Note: the PDK is modified. The flow below ran on IHP SG13G2 with a modified .lib file, in which the cells' delays, pin capacitances and power were randomly rescaled. The results are therefore not those of the original IHP SG13G2. The other PDK files (.lef, .gds, wire RC) are unchanged.

File: src/rtl/button_pulse_conditioner.sv
// Turns a raw, bouncing pushbutton into one-cycle increment strobes plus a debounced level.
// Hold-to-repeat is compiled in only when AUTOREPEAT_EN is defined.
module button_pulse_conditioner #(
  parameter int DEB_CYCLES    = 500000,
  parameter int REPEAT_DELAY  = 50000000,
  parameter int REPEAT_PERIOD = 10000000
) (
  input  logic clk,
  input  logic reset,
  input  logic btn_in,
  input  logic en,
  output logic pulse_out,
  output logic level_out
);

`ifdef AUTOREPEAT_EN
  localparam int CntMaxA = (DEB_CYCLES > REPEAT_DELAY) ? DEB_CYCLES : REPEAT_DELAY;
  localparam int CntMax  = (CntMaxA > REPEAT_PERIOD) ? CntMaxA : REPEAT_PERIOD;
`else
  localparam int CntMax  = DEB_CYCLES;
`endif
  localparam int CW = $clog2(CntMax) + 1;

  localparam logic [CW-1:0] DebLast = CW'(DEB_CYCLES - 1);
`ifdef AUTOREPEAT_EN
  localparam logic [CW-1:0] DelayLast  = CW'(REPEAT_DELAY - 1);
  localparam logic [CW-1:0] PeriodLast = CW'(REPEAT_PERIOD - 1);
`endif

  if (DEB_CYCLES < 1 || REPEAT_DELAY < 1 || REPEAT_PERIOD < 1) begin : gBadParams
    $error("button_pulse_conditioner: all cycle parameters must be >= 1");
  end

`ifdef AUTOREPEAT_EN
  typedef enum logic [2:0] {IDLE, PRESS_CHK, HELD, REPEAT, RELEASE_CHK} state_t;
`else
  typedef enum logic [1:0] {IDLE, PRESS_CHK, HELD, RELEASE_CHK} state_t;
`endif

  state_t          state_q;
  logic [1:0]      sync_q;
  logic [CW-1:0]   cnt_q;
  logic            pulse_q;
  logic            level_q;
  logic            btn_s;

  assign btn_s     = sync_q[1];
  assign pulse_out = pulse_q;
  assign level_out = level_q;

  // A btn_s change always wins over a terminal count; cnt is cleared on every state change.
  always_ff @(posedge clk or posedge reset) begin
    if (reset) begin
      sync_q  <= 2'b00;
      state_q <= IDLE;
      cnt_q   <= '0;
      pulse_q <= 1'b0;
      level_q <= 1'b0;
    end else begin
      sync_q  <= {sync_q[0], btn_in};
      pulse_q <= 1'b0;
      case (state_q)
        IDLE: begin
          cnt_q <= '0;
          if (btn_s) state_q <= PRESS_CHK;
        end
        PRESS_CHK: begin
          if (!btn_s) begin
            state_q <= IDLE;
            cnt_q   <= '0;
          end else if (cnt_q == DebLast) begin
            state_q <= HELD;
            cnt_q   <= '0;
            level_q <= 1'b1;
            pulse_q <= en;
          end else begin
            cnt_q <= cnt_q + CW'(1);
          end
        end
        HELD: begin
          if (!btn_s) begin
            state_q <= RELEASE_CHK;
            cnt_q   <= '0;
`ifdef AUTOREPEAT_EN
          end else if (cnt_q == DelayLast) begin
            state_q <= REPEAT;
            cnt_q   <= '0;
            pulse_q <= en;
          end else begin
            cnt_q <= cnt_q + CW'(1);
`endif
          end
        end
`ifdef AUTOREPEAT_EN
        REPEAT: begin
          if (!btn_s) begin
            state_q <= RELEASE_CHK;
            cnt_q   <= '0;
          end else if (cnt_q == PeriodLast) begin
            cnt_q   <= '0;
            pulse_q <= en;
          end else begin
            cnt_q <= cnt_q + CW'(1);
          end
        end
`endif
        RELEASE_CHK: begin
          if (btn_s) begin
            state_q <= HELD;
            cnt_q   <= '0;
          end else if (cnt_q == DebLast) begin
            state_q <= IDLE;
            cnt_q   <= '0;
            level_q <= 1'b0;
          end else begin
            cnt_q <= cnt_q + CW'(1);
          end
        end
        default: begin
          state_q <= IDLE;
          cnt_q   <= '0;
        end
      endcase
    end
  end

endmodule
File: config.mk
export PLATFORM = ihp-sg13g2
export DESIGN_NAME = button_pulse_conditioner
export DESIGN_NICKNAME = d
export VERILOG_FILES = /design/src/rtl/button_pulse_conditioner.sv
export SDC_FILE = /design/constraint.sdc
export NUM_CORES = 1
export LEC_CHECK = 0
export BUFFER_PORTS_ARGS = -buffer_cell sg13g2_buf_4
export CAP_MARGIN = 5
export CORE_MARGIN = 35
export CORE_UTILIZATION = 45
export CTS_CLUSTER_DIAMETER = 200
export DETAILED_ROUTE_END_ITERATION = 10
export HOLD_SLACK_MARGIN = 0.05
export LIB_FILES = /design/modified/sg13g2_stdcell_typ_1p20V_25C.lib
export PLACE_DENSITY_LB_ADDON = 0.05
export SLEW_MARGIN = 20
export SYNTH_ARGS = -nofsm -noshare
export SYNTH_HDL_FRONTEND = slang
export SYNTH_SLANG_ARGS = --single-unit
File: constraint.sdc
create_clock -name clk -period 1.6 [get_ports clk]
set_input_delay 0.16 -clock clk [delete_from_list [all_inputs] [get_ports clk]]
set_output_delay 0.16 -clock clk [all_outputs]
set_load 0.01 [all_outputs]
File: ihp-sg13g2_excerpts/config.mk
# From ihp-sg13g2/config.mk (excerpt)
# The design's config.mk overrides what is set with ?=.
export DONT_USE_CELLS += \
sg13g2_lgcp_1 \
sg13g2_sighold \
sg13g2_slgcp_1 \
sg13g2_dfrbp_2
export IO_PLACER_V ?= Metal2
export IO_PLACER_H ?= Metal3
export MIN_ROUTING_LAYER    ?= Metal2
export MAX_ROUTING_LAYER    ?= Metal5
File: ihp-sg13g2_excerpts/tech.lef
# From ihp-sg13g2/lef/sg13g2_tech.lef (excerpt)
LAYER Metal2
  TYPE ROUTING ;
  DIRECTION VERTICAL ;
  PITCH 0.48 ;
  WIDTH 0.20 ;
END Metal2
LAYER Metal3
  TYPE ROUTING ;
  DIRECTION HORIZONTAL ;
  PITCH 0.42 ;
  WIDTH 0.20 ;
END Metal3
LAYER Metal4
  TYPE ROUTING ;
  DIRECTION VERTICAL ;
  PITCH 0.48 ;
  WIDTH 0.20 ;
END Metal4
LAYER Metal5
  TYPE ROUTING ;
  DIRECTION HORIZONTAL ;
  PITCH 0.42 ;
  WIDTH 0.20 ;
END Metal5
# From ihp-sg13g2/lef/sg13g2_stdcell.lef (excerpt)
SITE CoreSite
  CLASS CORE ;
  SIZE 0.48 BY 3.78 ;
END CoreSite
File: ihp-sg13g2_excerpts/setRC.tcl
# From ihp-sg13g2/setRC.tcl (excerpt)
# kohm/um and pF/um, for estimates until the routed wires are extracted.
set_layer_rc -layer Metal2 -resistance 2.53519E-03 -capacitance 1.69121E-04
set_layer_rc -layer Metal3 -resistance 1.54329E-03 -capacitance 1.82832E-04
set_layer_rc -layer Metal4 -resistance 6.31424E-04 -capacitance 1.66454E-04
set_layer_rc -layer Metal5 -resistance 6.84051E-04 -capacitance 8.57431E-05
set_wire_rc -signal -resistance 2.07259E-03 -capacitance 1.73072E-04
set_wire_rc -clock -resistance 2.48603E-03 -capacitance 1.44812E-04
File: ihp-sg13g2_excerpts/modified/cells.lib
/* modified .lib: these are not the original PDK's values */
/* An excerpt, not the whole library; the values are the modified ones that the flow read. Cells:
   for some kinds of gate, the type with the most instances after synthesis. It also covers part of
   the worst setup path after synthesis. Some of that path's arcs have their delay table, with only
   the index points near the path's slews and loads. The other tables are samples, cut to their
   first index points. Other cells, attributes and tables are omitted. */
/* /design/modified/sg13g2_stdcell_typ_1p20V_25C.lib (modified) */
library (sg13g2_stdcell_typ_1p20V_25C) {
  delay_model : table_lookup;
  capacitive_load_unit (1,pf);
  leakage_power_unit : "1pW";
  time_unit : "1ns";
  voltage_unit : "1V";
  nom_voltage : 1.2;
  power_lut_template (POWER_7x7ds1) {
    variable_1 : input_transition_time;
    variable_2 : total_output_net_capacitance;
  }
  lu_table_template (TIMING_DELAY_7x7ds1) {
    variable_1 : input_net_transition;
    variable_2 : total_output_net_capacitance;
  }
  power_lut_template (passive_POWER_7x1ds1) {
    variable_1 : input_transition_time;
  }
  cell (sg13g2_a21oi_1) {
    area : 9.072;
    cell_leakage_power : 59.528;
    pin (Y) {
      direction : "output";
      function : "!((A1*A2)+B1)";
      timing () {
        related_pin : "A1";
        timing_sense : negative_unate;
        timing_type : combinational;
        cell_rise (TIMING_DELAY_7x7ds1) {
          index_1 ("0.0186, 0.0966");
          index_2 ("0.001, 0.0234, 0.039");
          values ( \
            "0.0262697, 0.100074, 0.150492", \
            "0.0406828, 0.118251, 0.168907" \
          );
        }
      }
    }
    pin (A1) {
      direction : "input";
      capacitance : 0.0030742;
    }
    pin (A2) {
      direction : "input";
      capacitance : 0.00311048;
    }
    pin (B1) {
      direction : "input";
      capacitance : 0.00293586;
    }
  }
  cell (sg13g2_and4_1) {
    area : 14.5152;
    cell_leakage_power : 74.4354;
    pin (X) {
      direction : "output";
      function : "(A*B*C*D)";
      timing () {
        related_pin : "A";
        timing_sense : positive_unate;
        timing_type : combinational;
        cell_rise (TIMING_DELAY_7x7ds1) {
          index_1 ("0.0186, 0.0966, 0.174");
          index_2 ("0.001, 0.0234, 0.039");
          values ( \
            "0.0728211, 0.125856, 0.15502", \
            "0.0920704, 0.145544, 0.174656", \
            "0.107792, 0.161853, 0.191158" \
          );
        }
      }
    }
    pin (A) {
      direction : "input";
      capacitance : 0.00229868;
    }
    pin (B) {
      direction : "input";
      capacitance : 0.00242092;
    }
    pin (C) {
      direction : "input";
      capacitance : 0.00241645;
    }
    pin (D) {
      direction : "input";
      capacitance : 0.00242418;
    }
  }
  cell (sg13g2_buf_1) {
    area : 7.2576;
    cell_leakage_power : 101.492;
    pin (X) {
      direction : "output";
      function : "A";
      timing () {
        related_pin : "A";
        timing_sense : positive_unate;
        timing_type : combinational;
        cell_rise (TIMING_DELAY_7x7ds1) {
          index_1 ("0.0186, 0.0966");
          index_2 ("0.001, 0.0234");
          values ( \
            "0.0303175, 0.0703421", \
            "0.0506143, 0.0910291" \
          );
        }
      }
    }
    pin (A) {
      direction : "input";
      capacitance : 0.00183335;
    }
  }
  cell (sg13g2_dfrbpq_1) {
    area : 48.9888;
    cell_leakage_power : 505.411;
    pin (Q) {
      direction : "output";
      function : "IQ";
      timing () {
        related_pin : "CLK";
        timing_sense : non_unate;
        timing_type : rising_edge;
        cell_rise (TIMING_DELAY_7x7ds1) {
          index_1 ("0.0186, 0.0966");
          index_2 ("0.001, 0.0234, 0.039");
          values ( \
            "0.10004, 0.141796, 0.169518", \
            "0.124085, 0.166209, 0.194006" \
          );
        }
      }
    }
    pin (CLK) {
      direction : "input";
      capacitance : 0.00271429;
      internal_power () {
        rise_power (passive_POWER_7x1ds1) {
          index_1 ("0.0186, 0.0966, 0.174");
          values ( \
            "0.00751182, 0.00724914, 0.00726709" \
          );
        }
      }
    }
    pin (D) {
      direction : "input";
      capacitance : 0.00139123;
    }
    pin (RESET_B) {
      direction : "input";
      capacitance : 0.00498493;
    }
    ff (IQ,IQN) {
      clear : "RESET_B'";
      clocked_on : "CLK";
      next_state : "D";
    }
  }
  cell (sg13g2_inv_1) {
    area : 5.4432;
    cell_leakage_power : 37.1719;
    pin (Y) {
      direction : "output";
      function : "!(A)";
      timing () {
        related_pin : "A";
        timing_sense : negative_unate;
        timing_type : combinational;
        cell_rise (TIMING_DELAY_7x7ds1) {
          index_1 ("0.0186, 0.0966");
          index_2 ("0.001, 0.0234");
          values ( \
            "0.0137783, 0.0568809", \
            "0.0266884, 0.0853439" \
          );
        }
      }
    }
    pin (A) {
      direction : "input";
      capacitance : 0.00235131;
    }
  }
  cell (sg13g2_mux2_2) {
    area : 19.9584;
    cell_leakage_power : 204.133;
    pin (X) {
      direction : "output";
      function : "(!S*A0)+(S*A1)";
      timing () {
        related_pin : "A0";
        timing_sense : positive_unate;
        timing_type : combinational;
        cell_rise (TIMING_DELAY_7x7ds1) {
          index_1 ("0.0186, 0.0966");
          index_2 ("0.001, 0.0468");
          values ( \
            "0.0558071, 0.104012", \
            "0.0791672, 0.12765" \
          );
        }
      }
    }
    pin (A0) {
      direction : "input";
      capacitance : 0.00202362;
    }
    pin (A1) {
      direction : "input";
      capacitance : 0.00209895;
    }
    pin (S) {
      direction : "input";
      capacitance : 0.00368079;
    }
  }
  cell (sg13g2_nand3_1) {
    area : 9.072;
    cell_leakage_power : 46.2079;
    pin (Y) {
      direction : "output";
      function : "!(A*B*C)";
      internal_power () {
        related_pin : "C";
        rise_power (POWER_7x7ds1) {
          index_1 ("0.0186, 0.0966, 0.174");
          index_2 ("0.001, 0.0234, 0.039");
          values ( \
            "0.00167643, 0.00168492, 0.00165668", \
            "0.00152509, 0.00160887, 0.00160474", \
            "0.00156778, 0.00156866, 0.00159132" \
          );
        }
      }
    }
    pin (A) {
      direction : "input";
      capacitance : 0.00233261;
    }
    pin (B) {
      direction : "input";
      capacitance : 0.00243769;
    }
    pin (C) {
      direction : "input";
      capacitance : 0.00241313;
    }
  }
  cell (sg13g2_nand4_1) {
    area : 10.8864;
    pin (Y) {
      direction : "output";
      function : "!(A*B*C*D)";
      timing () {
        related_pin : "B";
        timing_sense : negative_unate;
        timing_type : combinational;
        cell_fall (TIMING_DELAY_7x7ds1) {
          index_1 ("0.0186, 0.0966");
          index_2 ("0.001, 0.0234");
          values ( \
            "0.0541296, 0.18939", \
            "0.0737994, 0.213731" \
          );
        }
      }
    }
    pin (A) {
      direction : "input";
      capacitance : 0.00232553;
    }
    pin (B) {
      direction : "input";
      capacitance : 0.00243838;
    }
    pin (C) {
      direction : "input";
      capacitance : 0.00245355;
    }
    pin (D) {
      direction : "input";
      capacitance : 0.00242947;
    }
  }
  cell (sg13g2_nor3_1) {
    area : 9.072;
    cell_leakage_power : 82.7232;
    pin (Y) {
      direction : "output";
      function : "!(A+B+C)";
    }
    pin (A) {
      direction : "input";
      capacitance : 0.00252922;
    }
    pin (B) {
      direction : "input";
      capacitance : 0.0025387;
    }
    pin (C) {
      direction : "input";
      capacitance : 0.00243496;
    }
  }
  cell (sg13g2_nor3_2) {
    area : 16.3296;
    pin (Y) {
      direction : "output";
      function : "!(A+B+C)";
      timing () {
        related_pin : "C";
        timing_sense : negative_unate;
        timing_type : combinational;
        cell_rise (TIMING_DELAY_7x7ds1) {
          index_1 ("0.0186, 0.0966, 0.174");
          index_2 ("0.001, 0.0468");
          values ( \
            "0.0384273, 0.210427", \
            "0.0577077, 0.234756", \
            "0.0695466, 0.260162" \
          );
        }
      }
    }
    pin (A) {
      direction : "input";
      capacitance : 0.00483814;
    }
    pin (B) {
      direction : "input";
      capacitance : 0.00483151;
    }
    pin (C) {
      direction : "input";
      capacitance : 0.00468035;
    }
  }
  cell (sg13g2_o21ai_1) {
    area : 9.072;
    cell_leakage_power : 96.2464;
    pin (Y) {
      direction : "output";
      function : "!((A1+A2)*B1)";
      timing () {
        related_pin : "A1";
        timing_sense : negative_unate;
        timing_type : combinational;
        cell_rise (TIMING_DELAY_7x7ds1) {
          index_1 ("0.0186, 0.0966");
          index_2 ("0.001, 0.0234");
          values ( \
            "0.0414417, 0.138649", \
            "0.0591159, 0.15874" \
          );
        }
      }
      internal_power () {
        related_pin : "B1";
        rise_power (POWER_7x7ds1) {
          index_1 ("0.0186, 0.0966, 0.174");
          index_2 ("0.001, 0.0234");
          values ( \
            "0.00101842, 0.00132726", \
            "0.000926194, 0.00118532", \
            "0.00101536, 0.00109833" \
          );
        }
      }
    }
    pin (A1) {
      direction : "input";
      capacitance : 0.00320297;
    }
    pin (A2) {
      direction : "input";
      capacitance : 0.00317357;
    }
    pin (B1) {
      direction : "input";
      capacitance : 0.00304915;
    }
  }
  cell (sg13g2_or2_1) {
    area : 9.072;
    cell_leakage_power : 60.8944;
    pin (X) {
      direction : "output";
      function : "(A+B)";
      timing () {
        related_pin : "B";
        timing_sense : positive_unate;
        timing_type : combinational;
        cell_fall (TIMING_DELAY_7x7ds1) {
          index_1 ("0.0966, 0.174");
          index_2 ("0.001, 0.0234");
          values ( \
            "0.0908423, 0.141388", \
            "0.108297, 0.160009" \
          );
        }
      }
    }
    pin (A) {
      direction : "input";
      capacitance : 0.00239469;
    }
    pin (B) {
      direction : "input";
      capacitance : 0.00222821;
    }
  }
  cell (sg13g2_xor2_1) {
    area : 14.5152;
    cell_leakage_power : 173.728;
    pin (X) {
      direction : "output";
      function : "(A^B)";
      timing () {
        related_pin : "A";
        timing_sense : non_unate;
        timing_type : combinational;
        cell_rise (TIMING_DELAY_7x7ds1) {
          index_1 ("0.0186, 0.0966");
          index_2 ("0.001, 0.0234");
          values ( \
            "0.0328867, 0.106774", \
            "0.0489102, 0.12531" \
          );
        }
      }
    }
    pin (A) {
      direction : "input";
      capacitance : 0.00551546;
    }
    pin (B) {
      direction : "input";
      capacitance : 0.00493019;
    }
  }
}
(results with the modified .lib)
* Word level (Yosys, flattened, before mapping) *
Cells that the tools add are included.

storage, ports and cells
  output and inout port bits = 2
  input bits = 4
  word-level logic and storage cells = 42
  register bits = 26

operators by class
  reductions and logical operators = 4
  muxes and demuxes = 20
  equal/unequal tests = 12
  add/sub/neg operators = 1

operators by type and width
  cell                   count
  $mux 20                4
  $pmux 20 s4            1
  $add 20x1->20 const B  1
  $eq 20x19->1 const B   1
  $mux 2                 6
  $ne 2x2->1 const B     6
  $pmux 2 s4             1
  $mux 1                 7
  $ne 3x3->1 const B     2
  $reduce_and 5->1       1
  $eq 2x2->1 const B     2
  $reduce_and 4->1       1
  $eq 2x1->1 const B     1
  $logic_not 2->1        1
  $pmux 1 s2             1
  $reduce_bool 2->1      1

* Depth between registers and ports, before layout *
  word-level depth = 4
  gate-level depth with buffers = 7
  mapped depth without buffers = 5

* Least setup slack after synthesis *
OpenSTA, ideal clock, no wires.

  kind = register -> register
  from = register cnt_q[1]
  to = register pulse_q, in the netlist pulse_out
  setup time = 78 ps
  period minus slack after synthesis = 757 ps
  path buffers = 0
  required time = 1522 ps
  cell stages (with the launch flop) = 6
  arrival time = 679 ps
  slack = 843 ps
  path through = dfrbpq_1 nand4_1 nor3_2 nand4_1 or2_1 nor3_2

on the way
  word-level cells in the longest chain between the ends = 4

ends and longest elaborated chain
  item                    line  RTL
  from (decl)             42    logic [CW-1:0] cnt_q;
  from (signal assigned)  77    cnt_q <= cnt_q + CW'(1);
  from (signal assigned)  116   cnt_q <= cnt_q + CW'(1);
  $eq 20x19->1            71    end else if (cnt_q == DebLast) begin
  $mux 1                  71
  $mux 1                  68    if (!btn_s) begin
  $mux 1                  62    case (state_q)
  to (signal assigned)    75    pulse_q <= en;
  to (decl)               43    logic pulse_q;

Every way passes these cells.
A chain may end at the register's enable or synchronous reset.

* Final worst setup path *
  from = register cnt_q[1]
  to = register cnt_q[18]

on the way
  word-level cells in the longest chain between the ends = 4
  elaborated cells on any way between the ends = 6
  those cells by class = add/sub (1); eq/ne (1); mux (4)

ends and longest elaborated chain
  item                                                  line
  $add 20x1->20 / $eq 20x19->1 (equally long branches)  --
  $mux 20 (*)                                           71, 111
  $mux 20, on equally long branches                     108, 68
  $pmux 20 s4 (*)                                       62

Mark *: on every way between the ends. The rest lies on a longest branch, timed or not.

* Cells and area after synthesis, for the excerpt's cell types *
cells by type
  cell                           count  area of all instances (um^2)
  dfrbpq_1                       26     1273.7
  nand3_1                        16     145.2
  inv_1                          15     81.6
  o21ai_1                        14     127.0
  a21oi_1                        10     90.7
  nor3_1                         9      81.6
  buf_1                          9      65.3
  nand4_1                        8      87.1
  or2_1                          4      36.3
  nor3_2                         2      32.7
  and4_1                         2      29.0
  xor2_1                         2      29.0
  mux2_2                         1      20.0
  types not in the excerpt (15)  52     525.9
  total                          170    2625.2

* Worst setup path after synthesis, arc by arc *
OpenSTA, ideal clock, no wires.

start of the path
  kind = register -> register
  launch clock arrival = 0.0000 ns

arcs
  cell      arc       edges         input transition (ns)  load (pF)  cell delay (ns)  arrival at the output (ns)
  dfrbpq_1  CLK to Q  rise to rise  0.0000                 0.0196     0.1289           0.1289
  nand4_1   B to Y    rise to fall  0.0567                 0.0174     0.1642           0.2932
  nor3_2    C to Y    fall to rise  0.1690                 0.0074     0.0952           0.3884
  nand4_1   B to Y    rise to fall  0.0864                 0.0112     0.1349           0.5233
  or2_1     B to X    fall to fall  0.1226                 0.0076     0.1118           0.6351
  nor3_2    C to Y    fall to rise  0.0335                 0.0014     0.0436           0.6786

end of the path
  arrival time = 0.6786 ns
  required time = 1.5218 ns
  slack = 0.8432 ns

(results with the modified .lib)
==> flow_metrics.py <==
metrics = {
    "run_status": {
        "status": "complete, no violations",
    },
    "place": {
        "placed_cells": 177,
        "dp_hpwl_microns": 3220,
        "gp_congestion": 0.453,
        "portBuffers": 5,
        "placed_area_sq_um": 2700,
    },
    "critical_path": {
        "arrival_ps": 940,
        "critPathKind": "reg -> reg",
        "cp-end-kind": "flip-flop",
        "reg2reg_depth": 5,
        "rr_startpoint": "cnt_q[1]",
        "r2r_slack_ps": 700,
        "critical_path_peak_fanout": 7,
        "r2r_end": "cnt_q[18]",
        "cp.required_ps": 1640,
        "startpoint_type": "flip-flop",
    },
    "cells_and_area": {
        "fin_cells": 184,
        "finalInstanceArea_sq_um": 2800,
        "final_common_cell": "dfrbpq_1",
        "final.fill_count": 327,
        "area_growth_pct": 6.57,
        "final_cell_mix": "dfrbpq_1 (26), nand3_1 (16), inv_1 (15), o21ai_1 (14)",
        "num_antenna_cells": 0,
        "drive_gt1_frac": 0.0924,
        "nNetsFinal": 188,
    },
    "cts": {
        "cts-root-buf": "buf_4",
        "cts_sinks": 26,
        "cts_made_buffers": 5,
        "h-tree-depth": 2,
        "tritoncts": "done",
        "clk_pin_slew_worst_paths_ps": 30,
        "cts_hold_buf": 0,
        "cts_resized": 0,
        "post-cts-setup-buffer-count": 0,
        "cts_buffer_depth": 2,
        "clk_latency_ps": 120,
    },
    "global_route": {
        "grt.overflow.total": 0,
        "grt_pass1_wl_microns": 7000,
        "grt_pass1_vias": 1188,
        "antenna_found_initial": 0,
        "grt_max_degree": 9,
        "grtUsageTotal": 0.0281,
    },
    "routing": {
        "drc": 0,
        "vias": 1211,
        "wl_microns": 4300,
        "first_pass_iters": 4,
        "drtAntennaViolNets": 0,
        "routed_via_density": 6.58,
        "drt-wirelength-per-cell_microns": 23.4,
        "drt_iter0_drc": 115,
    },
    "die": {
        "start_util": 0.479,
        "nWellTaps": 0,
        "die_w_microns": 146,
        "boundaryPins": 6,
        "num_rows": 19,
        "dieHeight_microns": 146,
        "core_sq_um": 5480,
        "die_area_sq_um": 21400,
    },
    "yosys": {
        "yosysUniqueCellTypes": 28,
        "synth_top_area_share": 0.485,
        "syn_area_per_cell_sq_um": 15.4,
        "ys_seq_area_frac": 0.485,
        "synthCells": 170,
        "syn-cell-area_sq_um": 2630,
        "yosysWarnings": 1,
        "ys_ff_latch": 26,
        "synth_top_area_cell": "dfrbpq_1",
        "synth_nets": 174,
        "yosys-top-cells-area": "dfrbpq_1 (49%), nand3_1 (5.5%), o21ai_1 (4.8%)",
    },
    "power": {
        "power_uw": 893,
        "power_density_nw_per_um2": 319,
        "p_leak_uw": 0.154,
        "ir_drop_v": 0.00291,
    },
    "sta": {
        "setup_violations": 0,
        "period_share": 0.561,
        "relSlewSlack": 0.850,
        "drv_fanout": 0,
        "fmaxAchievable_ghz": 1.11,
        "drv_slew": 0,
        "worst_pin_slew_ps": 375,
        "fin_setup_tns_ps": 0,
        "finClkSkew_ps": 2.52,
        "whs_ps": 98.8,
        "rsz0062_at_grt": "false",
        "timing_hold_violations_final": 0,
        "fin_crit_ps": 898,
    },
    "min_path": {
        "hp-class": "in -> reg",
        "hold_depth": 1,
        "min_to": "sync_q[0]",
        "hold_path.startpoint": "btn_in",
    },
    "job": {
        "cap_violations": 0,
    },
}
[per-stage QoR]
stage	setup WS, ps	utilization
4_1_cts	707	0.510
2_1_floorplan	843	-
6_report	702	0.510
3_3_place_gp	753	0.492
5_1_grt	620	0.510
3_5_place_dp	720	0.492
[synth_stat cells]
master / number
dfrbpq_1: 26
nand2b_1: 5
nor3_2: 2
nand2_1: 11
mux2_2: 1
or2_1: 4
xnor2_1: 1
nand4_1: 8
buf_1: 9
nor4_1: 3
nor2_2: 1
nor4_2: 1
nor2_1: 9
and4_1: 2
nor3_1: 9
a21o_1: 5
buf_8: 1
inv_1: 15
or3_1: 1
a21oi_1: 10
nand3b_1: 4
nand3_1: 16
and3_1: 1
xor2_1: 2
a22oi_1: 6
nor2b_1: 1
o21ai_1: 14
and2_1: 2
[power by group]
group	switching [uW]	internal [uW]
registers	3.89	601
clock network	135	122
logic	20.9	9.32
[layout make-up]
cell class / instances / area, sq um / share of cell area
sequential: 26 / 1270 / 0.455
multi-input combinational: 119 / 1180 / 0.422
timing repair buffer: 17 / 160 / 0.0571
clock buffer: 7 / 102 / 0.0363
inverter: 15 / 81.6 / 0.0292
[worst max-delay path: stages (launching register included)]
cell,delay [ps]
dfrbpq_1,150
and4_1,140
nand3_1,170
nor3_1,240
nand3b_1,100
a21oi_1,30
[metal layers]
layer   track usage  up-vias  wire length (microns)
Metal1            -      643                      -
Metal2       0.0709      543                   2310
Metal3       0.0444       25                   1880
Metal4            0        0                    112
Metal5            0        -                      0
[state kept, by name, indices dropped and copies added (netlist names)]
| register | flops |
|---|---|
| cnt_q | 20 |
| level_out | 1 |
| state_q | 2 |
| sync_q | 2 |
| pulse_out | 1 |
[worst max path at each step]
stage / startpoint / endpoint / slack, ps / cells past startpoint
floorplan: cnt_q[1] / pulse_out / 840 / 5
global placement: cnt_q[1] / pulse_out / 750 / 5
detailed placement: cnt_q[1] / pulse_out / 720 / 5
CTS: cnt_q[1] / pulse_out / 710 / 5
global route: cnt_q[1] / pulse_out / 620 / 5
finish: cnt_q[1] / cnt_q[18] / 700 / 5
[kinds of logic (layout without fill, tap and decap cells)]
family / after synthesis / in the layout / synth area share
AOI/OAI and AO/OA: 35 / 35 / 0.132
DFF: 26 / 26 / 0.485
buffers and inverters: 25 / 39 / 0.0650
xor gates and xnor gates: 3 / 3 / 0.0166
and+or+nand+nor: 80 / 80 / 0.294
muxes: 1 / 1 / 0.00760
(Power assumes the default switching activity.)
